### src/rtl/fetch_unit.sv
// Instruction-fetch controller: owns the PC, keeps one imem read in flight
// and holds one returned instruction for decode, squashing stale fetches.
module fetch_unit #(
    parameter logic [31:0] RESET_PC = 32'h0000_0000
) (
    input  logic        clk,
    input  logic        rst,
    input  logic [31:0] pc_noBranch,
    input  logic [31:0] pc_Branch,
    input  logic        branch_taken,
    output logic [31:0] PC,
    output logic        imem_req,
    output logic [31:0] imem_addr,
    input  logic        imem_gnt,
    input  logic        imem_rvalid,
    input  logic [31:0] imem_rdata,
    output logic        instr_valid,
    output logic [31:0] instr,
    output logic [31:0] instr_pc,
    input  logic        instr_ready
);

    typedef enum logic [1:0] {
        IDLE,
        FETCH,
        WAIT,
        FLUSH
    } state_e;

    state_e      state_q, state_d;
    logic [31:0] pc_q, pc_d;
    logic [31:0] req_pc_q, req_pc_d;
    logic [31:0] instr_q, instr_d;
    logic [31:0] instr_pc_q, instr_pc_d;
    logic        valid_q, valid_d;

    logic space;
    logic grant;

    assign space    = !valid_q || instr_ready;
    assign imem_req = (state_q == FETCH) && space;
    assign grant    = imem_req && imem_gnt;

    assign PC          = pc_q;
    assign imem_addr   = pc_q;
    assign instr_valid = valid_q;
    assign instr       = instr_q;
    assign instr_pc    = instr_pc_q;

    always_comb begin
        state_d    = state_q;
        pc_d       = pc_q;
        req_pc_d   = req_pc_q;
        instr_d    = instr_q;
        instr_pc_d = instr_pc_q;
        valid_d    = valid_q && !instr_ready;
        if (branch_taken) begin
            // redirect wins: drop the buffer and squash anything in flight
            pc_d    = pc_Branch;
            valid_d = 1'b0;
            case (state_q)
                FETCH:   state_d = grant ? FLUSH : FETCH;
                WAIT:    state_d = imem_rvalid ? FETCH : FLUSH;
                FLUSH:   state_d = imem_rvalid ? FETCH : FLUSH;
                default: state_d = FETCH;
            endcase
        end else begin
            case (state_q)
                IDLE: begin
                    state_d = FETCH;
                end
                FETCH: begin
                    if (grant) begin
                        req_pc_d = pc_q;
                        pc_d     = pc_noBranch;
                        state_d  = WAIT;
                    end
                end
                WAIT: begin
                    if (imem_rvalid) begin
                        instr_d    = imem_rdata;
                        instr_pc_d = req_pc_q;
                        valid_d    = 1'b1;
                        state_d    = FETCH;
                    end
                end
                FLUSH: begin
                    if (imem_rvalid) begin
                        state_d = FETCH;
                    end
                end
                default: begin
                    state_d = IDLE;
                end
            endcase
        end
    end

    always_ff @(posedge clk or negedge rst) begin
        if (!rst) begin
            state_q    <= IDLE;
            pc_q       <= RESET_PC;
            req_pc_q   <= RESET_PC;
            instr_q    <= 32'h0;
            instr_pc_q <= 32'h0;
            valid_q    <= 1'b0;
        end else begin
            state_q    <= state_d;
            pc_q       <= pc_d;
            req_pc_q   <= req_pc_d;
            instr_q    <= instr_d;
            instr_pc_q <= instr_pc_d;
            valid_q    <= valid_d;
        end
    end

endmodule

### config.mk
export PLATFORM = asap7
export DESIGN_NAME = fetch_unit
export DESIGN_NICKNAME = d
export VERILOG_FILES = /design/src/rtl/fetch_unit.sv
export SDC_FILE = /design/constraint.sdc
export NUM_CORES = 1
export LEC_CHECK = 0
export ABC_AREA = 1
export ABC_CLOCK_PERIOD_IN_PS = 759
export BUFFER_PORTS_ARGS = -buffer_cell BUFx2_ASAP7_75t_R
export CORE_UTILIZATION = 35
export CORNER = WC
export DETAILED_ROUTE_END_ITERATION = 10
export PLACE_DENSITY = 0.6
export SYNTH_ARGS = -nofsm -noshare
export SYNTH_HDL_FRONTEND = slang
export SYNTH_SLANG_ARGS = --single-unit
### constraint.sdc
# times in ps, capacitances in fF
create_clock -name clk -period 759 [get_ports clk]
set_input_delay 37.95 -clock clk [delete_from_list [all_inputs] [get_ports clk]]
set_output_delay 37.95 -clock clk [all_outputs]
set_load 2 [all_outputs]
# Word level (Yosys, flattened, before mapping)
# Index checks and enable logic that the tools add are counted.
[classes]
eq_ne = 5
muxes = 13
n_bitwise = 1
reduce_logical = 14
[ops]
columns = ["operator", "n"]
rows = [
  ["$mux W32", 3],
  ["$mux W2", 5],
  ["$pmux W2 S3", 1],
  ["$reduce_and A3 Y1", 2],
  ["$eq A2 B2 Y1 const B", 2],
  ["$pmux W2 S2", 1],
  ["$reduce_and A2 Y1", 2],
  ["$reduce_bool A2 Y1", 2],
  ["$logic_and A1 B1 Y1", 3],
  ["$mux W1", 3],
  ["$ne A3 B1 Y1 const B", 1],
  ["$ne A3 B3 Y1 const B", 1],
  ["$eq A2 B1 Y1 const B", 1],
  ["$logic_not A1 Y1", 2],
  ["$logic_not A2 Y1", 1],
  ["$reduce_or A2 Y1", 1],
  ["$logic_or A1 B1 Y1", 1],
  ["$not A1 Y1", 1],
]
[word_totals]
register_bits = 131
inputBits = 102
output_inout_bits = 130
word_cells = 39

# Depth between registers and ports, before layout
# Gate-level depths: netlist of the first run.
[depth]
depth_word = 7
mapped_depth = 7
ltp_nobuf = 5

# Worst setup path after synthesis of the first run
# Ideal clock, no wire load.
[synth_timing]
path_kind = "register -> register"
from = "register state_q[1]"
to = "register pc_q[0], in the netlist PC[0]"
setup_ps = 39.2
arrival_ps = 305.6
required_ps = 719.8
slack_ps = 414.2
path_stages_with_launch = 7
n_path_buf = 1
synth_period_minus_slack_ps = 344.8
path_cell_list = "DFFASRHQNx1 INVx2 NOR2x1 NAND3x2 NAND2x2 BUFx6f OAI21x1"
[synth_via]
elab_chain_len = 5
word_cells_on_any_way = 6
cone_classes = "1 x eq/ne; 5 x reduce/logical"
[synth_lines]
columns = ["item", "line_no", "source"]
rows = [
  ["from (decl)", "30", "state_e state_q, state_d;"],
  ["from (signal assigned)", "108", "state_q <= state_d;"],
  ["$eq A2 B1 Y1 (*)", "41, 68", ""],
  ["$logic_and A1 B1 Y1", "41", "assign imem_req = (state_q == FETCH) && space;"],
  ["$logic_and A1 B1 Y1", "42", "assign grant = imem_req && imem_gnt;"],
  ["$reduce_bool A2 Y1 (no line)", "--", ""],
  ["$reduce_and A2 Y1 (no line) (*)", "--", ""],
  ["to (signal assigned)", "109", "pc_q <= pc_d;"],
  ["to (decl)", "31", "logic [31:0] pc_q, pc_d;"],
]
# Every way passes the cells marked *; elsewhere a longest branch is shown, timed or not.
# A chain may end at the register's enable or synchronous reset.

# Worst setup path after layout of the first run
[layout_timing]
from = "register state_q[0]"
to = "register pc_q[14], in the netlist PC[14]"
# Same word-level chain as after synthesis.

==> out/results.txt, run 1 <==
Power spread over the standard cell area amounts to 5610 nW/um^2. The first detailed-routing pass ran for 4 iterations. The largest individual stage delay along the critical path comes from the cell BUFx2.

Number of stages on the worst hold path: 5. The shortest clock period the worst path allows after layout was 500 ps. Of all nets on the critical path, the largest fanout is 21.

For this run the aggregate overflow at the end of global routing stands at 0. Summing over every cut layer, the via total after detailed routing is 7697. The tools report the final cell count without fillers as 1350.

The clock-pin transition on the worst setup and hold timing paths was 22 ps; the area fraction in compound gates after synthesis was 25.7%. In this run, post-CTS hold repair placed 215 buffers. Final total power: 794 uW.

The number of setup buffers added after CTS is 0. The flow ran to the end, and the final reports show no timing, DRC or antenna violations. The HPWL after detailed placement is 1.55 mm. After detailed routing, the number of remaining DRC violations is 0. The largest net degree at the start of global routing came out at 76.

Setup repair after global routing left no endpoint under its margin. In this run the critical register-to-register path is launched from state_q[0]$_DFFE_PN0P_. The tools report the root cell of the clock tree as BUFx4. At the end of routability-driven placement, the weighted congestion stood at 0.524. After synthesis, the largest family of logic cells by area is compound AO/OA/AOI/OAI gates.

The final setup TNS was 0 ps. In the layout the commonest cells are 447 x BUFx2, 193 x OAI21x1, 133 x INVx1. The later pin in the worst-skew pair is clocked with a latency of 124 ps.

IR analysis of the VDD net gives a maximum drop of 1.48 mV. The reg-to-reg setup timing slack was 259 ps. Leaving out fill and tap cells, the most frequent cell in the layout is BUFx2.

The worst pin sits at a relative slew slack of 31.4%. For the pin with the worst max-slew slack, the measured transition is 220 ps. After synthesis the netlist holds a flip-flop and latch count of 131. The critical path start-end classification was register to register. The worst path uses 65.9% of the clock period. After detailed routing, the total wire length is 2.25 mm.

Traced cell by cell, the critical path runs through INVx1 > NAND2x2 > NOR3x2 > BUFx2 > OAI21x1 > BUFx2 > OAI21x1. The first routing iteration left 104 violations. The tools report the remaining antenna violation count after routing as 0. The worst min-delay path category is input port to register. The run gives 7455 as the via count of the first global-routing pass. The layout cell share with drive strength beyond 1 was 45.2%; the post-placement setup slack was 272 ps.

The initial utilization of the core area, before any placement, comes to 35.5%. The cell row count is 62, and the floorplan die area is 358 sq um. The critical path capture point type was a register.

The worst-case clock buffer depth is 2. For the aggregate global-route resource usage, the log shows 7.89%. Synthesis instantiated 21 different standard cells from the library. At the end of the flow, the number of nets in the layout was 1315. The family with the most delay on the worst path is buffers and inverters. After detailed routing, the number of vias per cell comes to 5.70. The tools report the routed length on M3 as 1.07 mm.

TritonCTS built the clock tree. Across the run, the number of max-cap violations was 0. The synthesized netlist occupies a cell area of 100 sq um. The run gives 232 as the I/O pin total. The floorplan step defined a core boundary enclosing 282 sq um. The detailed router put a total of 880 microns of wire on M2. Endpoint with the worst hold slack: req_pc_q[3]$_DFFE_PN0P_. The buffering stage count on the worst path with inverters included came out at 3. The share of the Yosys chip area taken by registers is 49.6%. The synthesized area divided by synthesized cell count works out to 0.148 sq um. Setup violations remaining at the end of the flow were counted as 0.

Relative to the synthesized area, the layout overhead comes to 41.3%. The routed length on M4 is 211 microns. The post-synthesis instance total is 676. Setup slack closes at 259 ps.

The number of antenna repair diodes came out at 0. STA classifies the critical path startpoint as a register. Summing the areas of all xor and xnor instances in the mapped netlist gives 0% of the synthesized area. The run gives 0 as the final number of max-transition violations.

Worst min-delay path startpoint: imem_gnt. With fillers left out, the area of the finished cells amounts to 141 sq um. The required time reported for the critical path endpoint is 845 ps.

The worst-case clock skew was 8.18 ps. The synthesized netlist devotes 0% of its cell area to adder and majority cells. The first global-routing pass estimated 3.65 mm of wire. The height of the chip works out to 18.9 microns.

The reported leakage power was 1370 nW. The worst register-to-register path has a depth of 7. The detail-routed net length per standard cell was 1.66 microns.

In this design, the stage delay of the slowest critical-path cell is 124 ps. For the final hold slack, the log shows 12.1 ps. Summing all placed instances gives a cell area of 120 sq um. Total CTS buffers: 17.

The final-report hold violation count is 0. Of the total synthesized cell area, the portion taken by AND, OR, NAND and NOR gates is 11.2%. The worst register-to-register path ends at PC[14]$_DFFE_PN0P_. Data on the critical path arrives at its endpoint at 587 ps. The H-tree depth reported by CTS was 4.

Die span in x: 18.9 microns. The count of yosys warnings during synthesis was 1; the number of input and output port buffers inserted was 231. The CTS sink count was 131; the final core area utilization was 50.1%.

For the number of placed cells counting well taps, the log shows 1102. The fmax is 2.00 GHz.
## cells by family after synthesis
logic type             Yosys count
AOI/OAI and AO/OA              229
buffers and inverters          208
DFF                            131
and+or+nand+nor                107
other                            1
## worst register-to-register path, stage delays in order, from the launching register on
cell and delay [ps]:
DFFASRHQNx1 113, INVx1 37, NAND2x2 29, NOR3x2 64, BUFx2 130, OAI21x1 40
BUFx2 40, OAI21x1 11
## flip-flops by register name, summed over array words and instances, names as in the netlist
register / count
PC: 32
instr: 32
instr_pc: 32
req_pc_q: 32
state_q: 2
instr_valid: 1
## Yosys cell counts (all sizes together)
library cell	n	share of area, %
NOR3	1	0.29
AOI21	1	0.12
NAND3	1	0.29
OAI21	193	22
AND3	1	0.087
AO21	35	3.1
NOR2	4	0.41
AND4	1	0.12
INV	135	5.9
TIEHI	1	0.044
AND2	32	2.8
DFFASRHQN	131	50
NAND2	67	7.2
BUF	73	7.5
## per-layer routing
metal  track usage, %  vias to the layer above  share of wire [%]
M1                  -                     3005                  -
M2               18.1                     4166                 39
M3               15.4                      416                 47
M4               2.81                      110                9.4
M5               2.53                        0                3.9
M6                  0                        0                  0
M7                  0                        -                  0
## worst max path at each step
stage                                 from                       end  depth (start not counted)
detailed placement  state_q[0]$_DFFE_PN0P_  req_pc_q[29]$_DFFE_PN0P_                          6
floorplan           state_q[1]$_DFFE_PN0P_         PC[0]$_DFFE_PN0P_                          6
global placement    state_q[0]$_DFFE_PN0P_  req_pc_q[29]$_DFFE_PN0P_                          6
finish              state_q[0]$_DFFE_PN0P_        PC[14]$_DFFE_PN0P_                          7
CTS                 state_q[0]$_DFFE_PN0P_         PC[7]$_DFFE_PN0P_                          7
global route        state_q[0]$_DFFE_PN0P_        PC[14]$_DFFE_PN0P_                          7
## area by class of cell
cell class	instances	area (sq um)
fill	1523	141
clock inverter	9	0.787
clock buffer	23	4.53
sequential	131	49.7
tap	124	3.62
multi-input combinational	336	36.9
inverter	135	5.93
tie	131	5.73
timing repair buffer	461	34.2
## report_power, final
group / internal [mW] / switching [mW] / total [mW] / leakage [nW]
Combinational: 0.134 / 0.180 / 0.315 / 956
Sequential: 0.259 / 0.0506 / 0.310 / 307
Clock: 0.101 / 0.0671 / 0.169 / 106
No activity file was read; power rests on OpenSTA's default activity.
==> run 2: changes to the inputs <==
Settings changed: ABC_CLOCK_PERIOD_IN_PS 759 to 478.
Clock period 759 ps to 478 ps, I/O delays scaled along.
==> out/results.txt, run 2 (synthesized netlist as in run 1, its figures left out) <==
The run finished with clean final reports. 232 I/O pins were placed. The commonest non-fill, non-tap cell in the layout was BUFx2.

At the end of routability-driven placement, the weighted congestion stood at 0.526. After the first detailed-routing iteration, the DRC count stood at 142. Using the TritonRoute via totals, the vias-per-cell ratio works out to 5.76.

Row generation in the floorplan step produced 62 rows. The repair_antennas step left the layout with diodes totalling 0. VDD sags by at most 2.47 mV.

Overall power consumption after layout is estimated at 1.27 mW. In this run the cell area measured after placement is 120 sq um. The post-route fraction of the period consumed by the critical path was 90.4%. The worst setup path is of the register to register kind. The finished layout holds 1362 standard cells, fillers aside. Detailed placement ended at an HPWL of 1.56 mm. Static timing analysis puts the maximum clock frequency at 2.31 GHz. In this run switching power makes up 37.2% of total power. Walking the worst path, the cells encountered are INVx2 > AND4x2 > BUFx6f > NAND2x1 > BUFx2 > OAI21x1.

The via count of the routed design is 7847, and the floorplan core area is 282 sq um. The tools report the post-placement setup slack as 70.1 ps. TritonCTS built the clock tree.

After the last flow step, the layout net total stands at 1329. In this run the horizontal extent of the chip is 18.9 microns. The first detailed-routing pass ran for 3 iterations.

The wire length after detailed routing came out at 2.31 mm. The tools report the largest net degree at the start of global routing as 68. The die covers 358 sq um. The worst-case clock skew was 8.19 ps.

Along the worst path, the maximum fanout reaches 44. Critical path capture point type: a register. Max-cap violations in this run came to 0. At the worst endpoint, the arrival time is 517 ps.

The via count of the first global-routing pass is 7415. Dividing the detail-routed wire length by the instance count gives 1.69 microns. For this run, the total global-route usage over all layers was measured as 8.09%. The library cells used most frequently in the layout, excluding fill and tap cells, are 463 x BUFx2, 193 x OAI21x1, 133 x INVx1. The logs give 131 for the CTS sink count and 142 sq um for the final design instance area without fill. The run gives 0 as the final-report hold violation count. Starting density of the core: 35.5%. The total power density per cell area came out at 8910 nW/um^2. Required time reported for the critical path endpoint: 562 ps. The longest individual stage delay on the worst path was 111 ps. The area added between synthesis and finish came out at 42.2%. The shortest clock period the worst path allows after layout was 432 ps. The proportion of power drawn by flip-flops and latches is 38.9%, and the reported leakage power is 1370 nW. Across all setup checks in the final design, the least slack found is 45.7 ps.

The tools report the part of the total power dissipated in the clock network as 21.2%. For the pin with the worst max-slew slack, the measured transition is 220 ps. The internal portion of the total power is 796 uW. For this design the total switching power over the nets is 471 uW. The clock passes through at most 2 buffers.

Counting the fill cells in the layout gives 1511. The path class of the tightest hold or removal check is input port to register. In the final layout, the share of cells above drive strength 1 is 45.7%.

Together, buffers and inverters on the worst path number 3. Counting tap cells, the placed design contains a total of 1106 instances. The tools report the clock network latency to the later pin of the worst-skew pair as 123 ps. The proportion of power drawn by combinational gates was 40.0%; the final number of max-transition violations was 0. Setup repair after global routing left no endpoint under its margin.

The family with the most delay on the worst path was buffers and inverters. The standard cell with the maximum stage delay on the critical path was DFFASRHQNx1. The worst pin sits at a relative slew slack of 31.4%. Clock-pin slew was measured on the worst setup and hold paths at 21 ps.

Counting the buffers created by CTS gives 17. In the routed design, unresolved DRC markers number 0. The reg-to-reg setup timing slack came out at 46 ps. Buffers placed on the I/O ports in this run total 231. The tightest hold path in the finished design has a slack of 4.16 ps. Setup violations remaining at the end of the flow were counted as 0. STA classifies the critical path startpoint as a register.

The first global-routing pass estimated 3.72 mm of wire. Setup total negative slack on the finished layout was measured at 0 ps. The die is 18.9 microns tall. The logs give 4 for the H-tree depth reported by CTS and 0 for the total grt overflow. The count of nets left with antenna violations once routing finished came out at 0.

The final core area utilization is 50.4%. The cell sitting at the root of the clock tree is a BUFx4.
## run 2: cell count changes in the layout (fill, tap and decap cells not counted), sizes merged
cell,change
INV,-4
BUF,+16
## run 2: final cells by class
cell class	count	area [sq um]	share of cell area (%)
Clock buffer	25	4.84	3.40
Sequential cell	131	49.7	34.9
Tie cell	131	5.73	4.03
Inverter	135	5.93	4.17
Multi-Input combinational cell	336	36.9	25.9
Tap cell	124	3.62	2.54
Timing Repair Buffer	475	35.2	24.7
Clock inverter	5	0.423	0.297
## run 2: worst register-to-register path, stage by stage (launching register included)
cell         delay (ps)
DFFASRHQNx1         111
INVx2                32
AND4x2               69
BUFx6f               87
NAND2x1              47
BUFx2                38
OAI21x1              11
## run 2: path summary, 6_finish.rpt
kind | startpoint | endpoint | depth (start not counted)
min in group asynchronous | rst | req_pc_q[22]$_DFFE_PN0P_ | 5
hold reg to reg | instr[29]$_DFFE_PN0P_ | instr[29]$_DFFE_PN0P_ | 1
hold / removal | pc_Branch[30] | PC[30]$_DFFE_PN0P_ | 6
setup reg to reg | state_q[1]$_DFFE_PN0P_ | instr[26]$_DFFE_PN0P_ | 6
max in group asynchronous | rst | instr_pc[19]$_DFFE_PN0P_ | 5
setup / recovery | state_q[1]$_DFFE_PN0P_ | instr[26]$_DFFE_PN0P_ | 6
## run 2: timing repair
item	4_1_cts	5_1_grt
hold endpoints to repair	134	0
hold buffers	226	0
setup buffers	0	0
## run 2: layer usage
layer / global-route usage (%) / vias to the layer above / wire length [microns]
M4: 2.78 / 117 / 210
M2: 18.7 / 4257 / 909
M1: - / 3031 / -
M6: 0 / 0 / 0
M7: 0 / - / 0
M5: 2.91 / 0 / 103
M3: 15.5 / 442 / 1080
## run 2: power by group through the flow
stage | Sequential [mW] | Combinational (mW) | Clock, mW
4_1_cts | 0.494 | 0.512 | 0.272
6_report | 0.493 | 0.507 | 0.268
5_1_grt | 0.501 | 0.538 | 0.282
2_1_floorplan | 0.487 | 0.350 | 0
3_3_place_gp | 0.497 | 0.477 | 0
3_5_place_dp | 0.499 | 0.481 | 0
==> run 3: changes to the inputs <==
Settings changed: CTS_BUF_LIST set to BUFx8_ASAP7_75t_R BUFx16f_ASAP7_75t_R, HOLD_SLACK_MARGIN set to 12.0.
==> out/results.txt, run 3 (synthesized netlist as in run 1, its figures left out) <==
The flow ran to the end, and the final reports show no timing, DRC or antenna violations. Wires add up to 2.30 mm. The largest fanout on the critical path is 44.

The critical path goes through INVx2 > AND4x2 > BUFx6f > NAND2x1 > BUFx2 > OAI21x1. The via count of the routed design was 7823; the number of buffers inserted by hold repair at cts was 223. For this run, the post-layout net count is 1327. The run gives 131 as the CTS sink count. Number of placed cells counting well taps: 1106. The first detailed-routing pass took 2 iterations. For the clock network latency to the later pin of the worst-skew pair, the log shows 114 ps.

At the worst endpoint, the arrival time is 507 ps. The number of buffers and inverters on the critical path is 3. The worst hold path terminates at PC[11]$_DFFE_PN0P_. STA classifies the critical path endpoint as a register.

The H-tree depth reported by CTS is 4. Counting instances, the worst hold path has a depth of 6. At the end of the flow the core is filled with cells to 50.8%. The internal power came out at 828 uW. After routing, the total negative slack on setup checks comes to 0 ps.

The finished cells cover 143 sq um. Power spread over the standard cell area amounts to 9170 nW/um^2. Based on the critical path, the design can be clocked at up to 2.29 GHz.

The tools report the final total power as 1.31 mW. The detailed placement HPWL was 1.56 mm. Among all stages on the critical path, the largest delay is contributed by DFFASRHQNx1.

At the end of routability-driven placement, the weighted congestion stood at 0.526. After detailed routing, the average wire length per cell comes to 1.69 microns. Clock-pin slew was measured on the worst setup and hold paths at 18 ps. The DRC violation total after the first TritonRoute iteration came out at 145. The tools report the final number of max-transition violations as 0. The largest vdd supply drop was 3.24 mV; the final hold slack was 13.6 ps. The critical path start-end classification was register to register.

STA classifies the critical path startpoint as a register. Net switching is 36.9% of the power. For this run, design rule violations remaining after detail routing come to 0. The floorplan core area was 282 sq um. Worst slew margin relative to its limit: 30.8%. Entering global routing, the biggest net connects 68 pins. Cells with a size suffix above 1 make up 45.6% of the layout. At the pin with the least slew margin, the transition time is 221 ps. In this design, the largest share of critical-path delay is due to buffers and inverters. The logs give 0 for the max capacitance violation total and 17 for the total CTS buffers.

The die is 18.9 microns tall. Setup slack closes at 41.8 ps. The repair_antennas step left the layout with diodes totalling 0. Worst min-delay path category: input port to register. OpenSTA, run right after detailed placement, puts the worst setup slack at 70.1 ps.

The floorplan has 62 rows. Once the floorplan was initialized, standard cells occupied 35.5% of the core. The tools report the via count of the first global-routing pass as 7392. The tools report the post-CTS repair timing setup buffer count as 0. Counting cells, the worst reg-to-reg path comes to 6. In this run the critical register-to-register path is captured at instr[25]$_DFFE_PN0P_.

Commonest non-fill, non-tap cell in the layout: BUFx2. The critical path starts at state_q[1]$_DFFE_PN0P_. In this run, the combinational gates consume 38.5% of the power. The final-report hold violation count is 0, and the total grt overflow is 0. Summing all placed instances gives a cell area of 120 sq um. The reported leakage power came out at 1400 nW.

TritonCTS built the clock tree. Measured along the x axis, the die boundary spans 18.9 microns. The post-route fraction of the period consumed by the critical path was 91.3%; the area added between synthesis and finish was 43.1%. In this design, the stage delay of the slowest critical-path cell is 110 ps.

Setup repair after global routing left no endpoint under its margin. For the final database, setup skew stands at 11.6 ps. At the worst endpoint, the required time is 548 ps.

The number of input and output port buffers inserted is 231. Per report_power, the sequential group accounts for 37.6% of the total. The shortest clock period the worst path allows after layout is 436 ps. The die covers 358 sq um.

Of the total power, the clock network draws 24.0%. In the layout the commonest cells are 460 x BUFx2, 193 x OAI21x1, 134 x INVx1. The remaining antenna violation count after routing was 0; the global-route wire length before repair was 3.71 mm. Global routing used 8.05% of the available tracks across all layers. The launch instance of the worst register-to-register path is state_q[1]$_DFFE_PN0P_.

Setup violations remaining at the end of the flow were counted as 0. The power dissipated by switching net loads was 484 uW. In this run the clock root is driven by a BUFx8. Worst min-delay path startpoint: pc_Branch[11].

For the final cell count without fillers, the log shows 1360. In this run the count of I/O pins placed on the die edge is 232. The run gives 42 ps as the reg-to-reg setup timing slack. Using the TritonRoute via totals, the vias-per-cell ratio works out to 5.75. The longest clock path from root to sink contains 2 buffers.
==> run 3: worst max path at each step <==
stage	end	slack (ps)	cells after the start
after floorplan	PC[0]$_DFFE_PN0P_	133	6
after global placement	req_pc_q[12]$_DFFE_PN0P_	78	6
after detailed placement	req_pc_q[7]$_DFFE_PN0P_	70	6
after CTS	instr[26]$_DFFE_PN0P_	55	6
after global routing	instr[30]$_DFFE_PN0P_	31	6
final	instr[25]$_DFFE_PN0P_	42	6
==> run 3: layout make-up <==
type                       instances  area [sq um]
inverter                         135          5.93
multi-input combinational        336          36.9
clock buffer                      18          5.48
timing repair buffer             473          35.1
clock inverter                    12         0.816
tie                              131          5.73
sequential                       131          49.7
tap                              124          3.62
fill                            1501           139
==> run 3: power groups by stage <==
stage | sequential (mW) | clock, mW | combinational (mW)
2_1_floorplan | 0.487 | 0 | 0.350
3_3_place_gp | 0.497 | 0 | 0.477
3_5_place_dp | 0.499 | 0 | 0.481
4_1_cts | 0.495 | 0.318 | 0.511
5_1_grt | 0.502 | 0.328 | 0.537
6_report | 0.494 | 0.315 | 0.505
==> run 3: metal layers <==
metal | GRT usage [%] | routed length [microns] | part of all wire, %
M2 | 18.8 | 906 | 39
M3 | 15.3 | 1070 | 47
M4 | 3.08 | 217 | 9.5
M5 | 2.50 | 99 | 4.3
M6 | 0 | 0 | 0
M7 | 0 | 0 | 0
==> run 3: worst register-to-register path, stage by stage (launching register included) <==
cell	delay (ps)
DFFASRHQNx1	110
INVx2	32
AND4x2	69
BUFx6f	88
NAND2x1	44
BUFx2	38
OAI21x1	11
